`src/rtl/dec_3to8_strobe.sv`:
```
// rtl/dec_3to8_strobe.sv - sequenced 3-to-8 one-hot strobe decoder with programmable pulse and gap
// Optional sticky busy-drop flag ERR_O enabled by defining DEC_3TO8_ERR_EN.
module dec_3to8_strobe #(
  parameter int PULSE_LEN = 4,
  parameter int GAP_LEN   = 1
) (
  input  logic       CLK,
  input  logic       RST,
  input  logic [2:0] ARR_I,
  input  logic       VALID_I,
  output logic       READY_O,
  output logic [7:0] ARR_O,
  output logic       VALID_O
`ifdef DEC_3TO8_ERR_EN
  ,
  output logic       ERR_O
`endif
);

  typedef enum logic [1:0] {
    ST_IDLE  = 2'd0,
    ST_PULSE = 2'd1,
    ST_GAP   = 2'd2
  } state_t;

  localparam logic [7:0] PULSE_M1 = 8'(PULSE_LEN - 1);
  localparam logic [7:0] GAP_M1   = 8'(GAP_LEN - 1);

  state_t     state_q, state_d;
  logic [7:0] cnt_q, cnt_d;
  logic [2:0] code_q, code_d;
  logic [7:0] arr_q, arr_d;
  logic       valid_q, valid_d;

  assign READY_O = (state_q == ST_IDLE);
  assign ARR_O   = arr_q;
  assign VALID_O = valid_q;

  always_comb begin
    state_d = state_q;
    cnt_d   = cnt_q;
    code_d  = code_q;
    unique case (state_q)
      ST_IDLE: begin
        if (VALID_I) begin
          code_d  = ARR_I;
          cnt_d   = PULSE_M1;
          state_d = ST_PULSE;
        end
      end
      ST_PULSE: begin
        if (cnt_q == 8'd0) begin
          if (GAP_LEN == 0) begin
            state_d = ST_IDLE;
          end else begin
            cnt_d   = GAP_M1;
            state_d = ST_GAP;
          end
        end else begin
          cnt_d = cnt_q - 8'd1;
        end
      end
      ST_GAP: begin
        if (cnt_q == 8'd0) begin
          state_d = ST_IDLE;
        end else begin
          cnt_d = cnt_q - 8'd1;
        end
      end
      default: state_d = ST_IDLE;
    endcase
    // Outputs are computed from the next state so they register in the same edge as the transition.
    arr_d   = (state_d == ST_PULSE) ? (8'b1 << code_d) : 8'h00;
    valid_d = (state_d == ST_PULSE);
  end

  always_ff @(posedge CLK) begin
    if (RST) begin
      state_q <= ST_IDLE;
      cnt_q   <= 8'd0;
      code_q  <= 3'd0;
      arr_q   <= 8'h00;
      valid_q <= 1'b0;
    end else begin
      state_q <= state_d;
      cnt_q   <= cnt_d;
      code_q  <= code_d;
      arr_q   <= arr_d;
      valid_q <= valid_d;
    end
  end

`ifdef DEC_3TO8_ERR_EN
  logic err_q, err_d;

  assign ERR_O = err_q;

  always_comb begin
    err_d = err_q | (VALID_I & ~READY_O);
  end

  always_ff @(posedge CLK) begin
    if (RST) begin
      err_q <= 1'b0;
    end else begin
      err_q <= err_d;
    end
  end
`endif

endmodule

```
`config.mk`:
```
export PLATFORM = ihp-sg13g2
export DESIGN_NAME = dec_3to8_strobe
export DESIGN_NICKNAME = d
export VERILOG_FILES = /design/src/rtl/dec_3to8_strobe.sv
export SDC_FILE = /design/constraint.sdc
export NUM_CORES = 1
export LEC_CHECK = 0
export BUFFER_PORTS_ARGS = -buffer_cell sg13g2_buf_2
export CAP_MARGIN = 0
export CORE_AREA = 17 17 83 86
export CTS_CLUSTER_DIAMETER = 30
export CTS_CLUSTER_SIZE = 5
export DETAILED_ROUTE_END_ITERATION = 8
export DIE_AREA = 0 0 100 103
export PLACE_DENSITY_LB_ADDON = 0.25
export SYNTH_ARGS = -nofsm -noshare
export SYNTH_HDL_FRONTEND = slang
export SYNTH_SLANG_ARGS = --single-unit
```
`constraint.sdc`:
```
create_clock -name CLK -period 2.35 [get_ports CLK]
set_clock_uncertainty 0.05 [all_clocks]
set_input_delay 0.705 -clock CLK [delete_from_list [all_inputs] [get_ports CLK]]
set_output_delay 0.705 -clock CLK [all_outputs]
set_load 0.01 [all_outputs]
```
==> flow_metrics.py, run 1 <==
metrics = {
    "synth": {
        "synth-seq-cells": 21,
        "synth_cells": 117,
        "synthTopCellsByCount": "21 x dfrbpq_1, 11 x o21ai_1, 9 x a21oi_1",
        "ys_warn_count": 1,
        "syn_area_per_cell_um2": 17.7,
        "synth_area_leaders": "dfrbpq_1 50%, o21ai_1 4.8%, buf_16 4.4%, a21oi_1 3.9%, and3_1 3.7%",
        "synth_top_area_share": 0.497,
        "ys_types": 32,
        "synth.most_common_cell": "dfrbpq_1",
        "ys_seq_area_frac": 0.497,
        "synth_area_um2": 2070,
        "synthFlopType": "dfrbpq_1",
        "yosys.area.top_type": "dfrbpq_1",
    },
    "route": {
        "metal3_length_um": 1420,
        "drtPass1Iterations": 4,
        "drt_iter0_markers": 84,
        "wl_metal2_um": 1870,
        "wl_per_cell_um": 21.1,
        "drc": 0,
        "vias_per_cell": 5.85,
        "routed_wl_um": 3400,
        "drtAntennaViolNets": 0,
        "vias": 942,
        "metal4WireLength_um": 110,
    },
    "floorplan": {
        "core.rowCount": 17,
        "n_tap_cell": 0,
        "floorplan.die_area_um2": 10300,
        "initial_core_util": 0.494,
        "coreArea_um2": 4190,
        "die_w_um": 100,
        "num_io_pins": 16,
        "fp.dieH_um": 103,
    },
    "critical_path": {
        "startpoint_type": "flip-flop",
        "path_max_fanout": 8,
        "crit_chain": "or2_1 > inv_8 > buf_2",
        "cpPeakStageDelay_ns": 0.29,
        "cp.arrival_ns": 0.88,
        "cp_top_family": "flip-flops",
        "required_ns": 1.59,
        "setup.worst_path.start": "VALID_O",
        "cp-end-kind": "primary output",
        "r2r-start": "VALID_O",
        "crit_path_top_delay_cell": "dfrbpq_1",
        "crit_type": "reg2out",
        "critPathBufInv": 2,
    },
    "final_layout": {
        "drive_gt1_frac": 0.149,
        "synthToLayoutAreaGrowth_pct": 12.9,
        "seqCellArea_um2": 1030,
        "fin_util": 0.557,
        "fill_cells": 239,
        "multi_input_area_um2": 882,
        "n_antenna_cell": 0,
        "fin_nets": 166,
    },
    "clock_network": {
        "h-tree-depth": 2,
        "cts_setup_buffers": 0,
        "clock_latency_ns": 0.19,
        "hold_buffers": 0,
        "cts_made_buffers": 5,
        "cts_resized": 0,
        "clock_sinks": 21,
        "clockRootBuffer": "buf_2",
        "ctsLongestPathBuffers": 2,
        "cts_tree": "built",
        "clk_pin_slew_ns": 0.07,
    },
    "global_route": {
        "grt_overflow": 0,
        "grt_pass1_wl_um": 5750,
        "grt_max_degree": 9,
        "gr-usage-all-layers": 0.0503,
        "grt_pass1_vias": 975,
        "antenna_found_initial": 0,
    },
    "place": {
        "hpwl_um": 2630,
        "place_ws_ns": 0.582,
        "gp_congestion": 0.440,
        "io_buffers": 15,
    },
    "sta": {
        "slew_headroom": 0.869,
        "period_share": 0.697,
        "min_period_ns": 1.64,
        "setup_viol": 0,
        "drv_fanout": 0,
        "slew_violations": 0,
        "hold_violations": 0,
        "fmax_mhz": 610,
        "worst_pin_slew_ns": 0.329,
        "fin_tns_setup_ns": 0,
        "rsz0062_at_grt": "no",
        "timing.hold.ws_ns": 0.273,
        "fin_ws_ns": 0.711,
    },
    "worst_hold_path": {
        "hp-class": "reg2reg",
        "hp-start": "cnt_q[7]",
    },
    "power_and_ir_drop": {
        "p_leak_nw": 124,
        "power.density_nw_per_um2": 313,
        "vdd_ir_drop_max_uv": 1740,
    },
    "run": {
        "maxCapViolations": 0,
    },
    "status": {
        "status": "complete, no violations",
    },
}
through the flow:
| step | cells | power, mW | cell area [um2] |
|---|---|---|---|
| after floorplan | 137 | 0.595 | 2220 |
| after global placement | 153 | 0.614 | 2280 |
| after detailed placement | 153 | 0.615 | 2280 |
| after CTS | 161 | 0.735 | 2340 |
| after global routing | 161 | 0.761 | 2340 |
| final | 161 | 0.732 | 2340 |
registers in the layout, summed over array words and instances, names as in the netlist:
| signal | cells |
|---|---|
| VALID_O | 1 |
| cnt_q | 8 |
| state_q | 1 |
| ARR_O | 8 |
| code_q | 3 |
worst min-delay path, stage by stage, from the launching register on:
cell and delay (ns):
dfrbpq_1 0.22, nand2b_1 0.05, a21oi_1 0.03
power breakdown:
part	switching, mW	internal [mW]
registers	0.00821	0.499
logic	0.0640	0.0373
clock network	0.0765	0.0464
layout by cell type, fill, tap and decap left out:
cell type,count
dfrbpq_1,21
tiehi,21
buf_2,20
o21ai_1,11
a21oi_1,9
inv_1,7
and2_1,7
nand2_1,7
nand3_1,6
nor2_1,6
and3_1,6
a221oi_1,5
buf_1,5
or2_1,3
nor3_1,3
nand3b_1,3
nand4_1,3
or4_1,2
nor2b_1,2
a22oi_1,2
nand2b_1,2
inv_8,1
nand2_2,1
a21oi_2,1
and4_1,1
nor4_1,1
xnor2_1,1
nor4_2,1
xor2_1,1
or3_1,1
a21o_1,1
logic make-up (layout without fill, tap and decap cells):
| logic type | count (synthesis) | after routing | synth area share |
|---|---|---|---|
| and+or+nand+nor | 55 | 55 | 0.266 |
| AOI/OAI and AO/OA | 29 | 29 | 0.146 |
| DFF | 21 | 21 | 0.497 |
| buffers and inverters | 9 | 33 | 0.0736 |
| xor gates and xnor gates | 2 | 2 | 0.0140 |
| other | 1 | 21 | 0.00351 |
layout make-up:
class / count / area share
clock buffers: 5 / 0.0194
inverters: 5 / 0.0171
flip-flops and latches: 21 / 0.440
repair buffers: 20 / 0.0738
tie cells: 21 / 0.0652
clock inverters: 3 / 0.00699
multi-input cells: 86 / 0.377
path summary, 6_finish.rpt:
check,end,slack [ns],depth (start not counted)
worst max-delay path,READY_O,0.71,3
worst min-delay path,cnt_q[7],0.27,2
worst max register to register,ARR_O[2],0.82,6
worst min register to register,cnt_q[7],0.27,2
routing by layer:
| layer | GRT usage | share of wire |
|---|---|---|
| Metal2 | 0.127 | 0.55 |
| Metal3 | 0.0782 | 0.42 |
| Metal4 | 0 | 0.032 |
| Metal5 | 0 | 0 |
Power figures use the tool's default switching activity.
==> inputs of run 2 (changes only) <==
clock period = 1.65 ns   (was 2.35 ns; I/O delays follow)
==> flow_metrics.py, run 2 (synthesized netlist as in run 1, its figures left out) <==
metrics = {
    "status": {
        "status": "complete, no violations",
    },
    "global_route": {
        "grt_overflow": 0,
        "grt_max_degree": 9,
        "antenna_found_initial": 0,
        "grt_pass1_vias": 999,
        "gr-usage-all-layers": 0.0492,
        "grt_pass1_wl_um": 5590,
    },
    "floorplan": {
        "floorplan.die_area_um2": 10300,
        "coreArea_um2": 4190,
        "n_tap_cell": 0,
        "die_w_um": 100,
        "fp.dieH_um": 103,
        "initial_core_util": 0.494,
        "core.rowCount": 17,
        "num_io_pins": 16,
    },
    "final_layout": {
        "mostFrequentLayoutCells": "21 x dfrbpq_1, 21 x tiehi, 20 x buf_2, 11 x o21ai_1, 9 x a21oi_1",
        "synthToLayoutAreaGrowth_pct": 13.2,
        "multi_input_area_um2": 882,
        "fin_nets": 167,
        "n_antenna_cell": 0,
        "seqCellArea_um2": 1030,
        "fill_cells": 246,
        "drive_gt1_frac": 0.148,
    },
    "critical_path": {
        "cp_top_family": "simple AND/OR/NAND/NOR gates",
        "crit_chain": "or2_1 > inv_8 > buf_1 > nand3_1 > a221oi_1 > and3_1",
        "startpoint_type": "flip-flop",
        "cpPeakStageDelay_ns": 0.29,
        "path_max_fanout": 8,
        "critPathBufInv": 2,
        "cp-end-kind": "flip-flop",
        "crit_type": "reg2reg",
        "cp.arrival_ns": 1.46,
        "required_ns": 1.67,
        "crit_path_top_delay_cell": "a221oi_1",
    },
    "route": {
        "wl_metal2_um": 1710,
        "routed_wl_um": 3280,
        "vias_per_cell": 5.78,
        "drt_iter0_markers": 43,
        "drtAntennaViolNets": 0,
        "metal4WireLength_um": 69,
        "wl_per_cell_um": 20.2,
        "metal3_length_um": 1500,
        "vias": 936,
        "drtPass1Iterations": 4,
        "drc": 0,
    },
    "place": {
        "gp_congestion": 0.441,
        "io_buffers": 15,
        "hpwl_um": 2530,
    },
    "worst_hold_path": {
        "hp-class": "reg2reg",
    },
    "sta": {
        "drv_fanout": 0,
        "fin_tns_setup_ns": 0,
        "setup_viol": 0,
        "slew_headroom": 0.887,
        "fmax_mhz": 694,
        "period_share": 0.873,
        "rsz0062_at_grt": "no",
        "min_period_ns": 1.44,
        "worst_pin_slew_ns": 0.284,
        "slew_violations": 0,
        "hold_violations": 0,
    },
    "clock_network": {
        "clock_sinks": 21,
        "cts_tree": "built",
        "cts_setup_buffers": 0,
        "clock_latency_ns": 0.20,
        "clockRootBuffer": "buf_2",
        "ctsLongestPathBuffers": 2,
        "cts_resized": 0,
        "h-tree-depth": 2,
        "hold_buffers": 0,
        "cts_made_buffers": 5,
        "clk_pin_slew_ns": 0.08,
    },
    "power_and_ir_drop": {
        "p_total_mw": 1.04,
        "power.density_nw_per_um2": 445,
        "vdd_ir_drop_max_uv": 2940,
        "p_leak_nw": 121,
    },
    "run": {
        "maxCapViolations": 0,
    },
}
## run 2: metrics by stage
stage | util | hold WS [ns] | area [um2] | worst slack (ns) | cells
global placement | 0.544 | 0.238 | 2280 | 0.244 | 154
global route | 0.559 | 0.309 | 2340 | 0.118 | 162
detailed placement | 0.544 | 0.258 | 2280 | 0.173 | 154
finish | 0.559 | 0.277 | 2340 | 0.210 | 162
CTS | 0.559 | 0.281 | 2340 | 0.213 | 162
floorplan | - | 0.221 | 2220 | 0.400 | 137
## run 2: area by class of cell
| type | instances | share of cell area |
|---|---|---|
| clock buffer | 5 | 0.0193 |
| clock inverter | 3 | 0.00697 |
| inverter | 5 | 0.0170 |
| multi-input combinational | 86 | 0.376 |
| sequential | 21 | 0.439 |
| tie | 21 | 0.0650 |
| timing repair buffer | 21 | 0.0766 |
## run 2: layer usage
| layer | track usage | vias up | share of wire |
|---|---|---|---|
| Metal4 | 0 | 0 | 0.021 |
| Metal2 | 0.118 | 411 | 0.52 |
| Metal1 | - | 508 | - |
| Metal3 | 0.0819 | 17 | 0.46 |
| Metal5 | 0 | - | 0 |
## run 2: power by group
group / internal [mW] / total, mW / switching [mW]
combinational: 0.0543 / 0.143 / 0.0886
clock: 0.0661 / 0.178 / 0.111
sequential: 0.710 / 0.722 / 0.0120
total: 0.831 / 1.04 / 0.212
## run 2: worst register-to-register path, stage delays in order, from the launching register on
cell and delay (ns):
dfrbpq_1 0.26, or2_1 0.26, inv_8 0.05, buf_1 0.11, nand3_1 0.12, a221oi_1 0.29, and3_1 0.19
## run 2: path summary, 6_finish.rpt
check	startpoint	end	slack, ns	cells past startpoint
setup / recovery	VALID_O	ARR_O[2]	0.21	6
setup reg to reg	VALID_O	ARR_O[2]	0.21	6
hold / removal	cnt_q[7]	cnt_q[7]	0.28	2
hold reg to reg	cnt_q[7]	cnt_q[7]	0.28	2
==> inputs of run 3 (changes only) <==
CORE_AREA = 17 17 95 98   (was 17 17 83 86)
DIE_AREA = 0 0 112 115   (was 0 0 100 103)
RECOVER_POWER = 50   (was unset)
==> flow_metrics.py, run 3 (synthesized netlist as in run 1, its figures left out) <==
metrics = {
    "clock_network": {
        "cts_resized": 0,
        "cts_tree": "built",
        "clockRootBuffer": "buf_4",
        "ctsLongestPathBuffers": 2,
        "clk_pin_slew_ns": 0.04,
        "hold_buffers": 0,
        "clock_latency_ns": 0.20,
        "clock_sinks": 21,
        "cts_made_buffers": 5,
        "cts_setup_buffers": 0,
        "h-tree-depth": 2,
    },
    "final_layout": {
        "fill_cells": 391,
        "fin_nets": 168,
        "synthToLayoutAreaGrowth_pct": 13.9,
        "fin_util": 0.404,
        "seqCellArea_um2": 1030,
        "stdcell_area_um2": 2360,
        "fin_cells": 163,
        "drive_gt1_frac": 0.0920,
        "mostFrequentLayoutCells": "21 x dfrbpq_1, 21 x tiehi, 15 x buf_1, 11 x o21ai_1, 10 x a21oi_1",
        "n_antenna_cell": 0,
        "multi_input_area_um2": 876,
    },
    "critical_path": {
        "cp.arrival_ns": 0.90,
        "cp-end-kind": "primary output",
        "crit_path_top_delay_cell": "dfrbpq_1",
        "required_ns": 1.10,
        "cpPeakStageDelay_ns": 0.29,
        "reg2reg_slack_ns": 0.37,
        "startpoint_type": "flip-flop",
        "crit_chain": "or2_1 > inv_8 > buf_2",
        "crit_type": "reg2out",
        "crit_cells": 3,
        "path_max_fanout": 8,
        "cp_top_family": "flip-flops",
        "reg2reg_depth": 4,
        "critPathBufInv": 2,
    },
    "worst_hold_path": {
        "min_path_cells": 2,
        "hp-class": "reg2reg",
    },
    "route": {
        "drt_iter0_markers": 101,
        "drtAntennaViolNets": 0,
        "routed_wl_um": 3600,
        "drc": 0,
        "drtPass1Iterations": 4,
        "vias": 938,
        "vias_per_cell": 5.75,
        "wl_per_cell_um": 22.1,
    },
    "sta": {
        "slew_headroom": 0.887,
        "fmax_mhz": 693,
        "fin_tns_setup_ns": 0,
        "rsz0062_at_grt": "no",
        "slew_violations": 0,
        "drv_fanout": 0,
        "timing.hold.ws_ns": 0.261,
        "hold_violations": 0,
        "worst_pin_slew_ns": 0.284,
        "setup_viol": 0,
        "min_period_ns": 1.44,
        "period_share": 0.875,
    },
    "floorplan": {
        "num_io_pins": 16,
        "initial_core_util": 0.354,
        "coreArea_um2": 5840,
        "core.rowCount": 20,
        "fp.dieH_um": 115,
        "n_tap_cell": 0,
        "die_w_um": 112,
        "floorplan.die_area_um2": 12900,
    },
    "global_route": {
        "grt_overflow": 0,
        "antenna_found_initial": 0,
        "grt_pass1_wl_um": 5890,
        "grt_pass1_vias": 954,
        "grt_max_degree": 9,
        "gr-usage-all-layers": 0.0425,
    },
    "place": {
        "placedCellCount": 155,
        "gp_congestion": 0.448,
        "io_buffers": 15,
        "hpwl_um": 2780,
        "place_area_um2": 2290,
    },
    "status": {
        "status": "complete, no violations",
    },
    "power_and_ir_drop": {
        "vdd_ir_drop_max_uv": 2450,
        "p_leak_nw": 221,
        "power.density_nw_per_um2": 472,
    },
    "run": {
        "maxCapViolations": 0,
    },
}
==> run 3: area by class of cell <==
class | count | share of cell area
Sequential cell | 21 | 0.436
Multi-Input combinational cell | 86 | 0.372
Timing Repair Buffer | 22 | 0.0731
Tie cell | 21 | 0.0646
Clock buffer | 5 | 0.0308
Inverter | 5 | 0.0169
Clock inverter | 3 | 0.00692
==> run 3: final timing paths <==
kind,from,to
hold / removal,cnt_q[7],cnt_q[7]
setup / recovery,VALID_O,READY_O
hold reg to reg,cnt_q[7],cnt_q[7]
setup reg to reg,VALID_O,ARR_O[2]
==> run 3: worst register-to-register path, delay by kind of cell, from the launching register on <==
family           cells  stage delay, ns
AND/OR/NAND/NOR      2            0.44
AO/OA/AOI/OAI        2            0.39
flip-flops           1            0.29
==> run 3: metrics by stage <==
step	worst slack (ns)	power, mW
final	0.206	1.11
after global placement	0.238	0.877
after global routing	0.121	1.16
after CTS	0.175	1.13
after detailed placement	0.223	0.879
after floorplan	0.400	0.848
==> run 3: metal layers <==
metal / share of wire / vias to the layer above / wire length (um) / global-route usage
Metal1: - / 516 / - / -
Metal2: 0.57 / 403 / 2050 / 0.114
Metal3: 0.41 / 19 / 1490 / 0.0629
Metal4: 0.019 / 0 / 67 / 0
Metal5: 0 / - / 0 / 0
==> run 3: report_power, final <==
group          switching [mW]  internal [mW]
logic                  0.0883         0.0531
registers              0.0120          0.714
clock network           0.127          0.117
total                   0.227          0.885
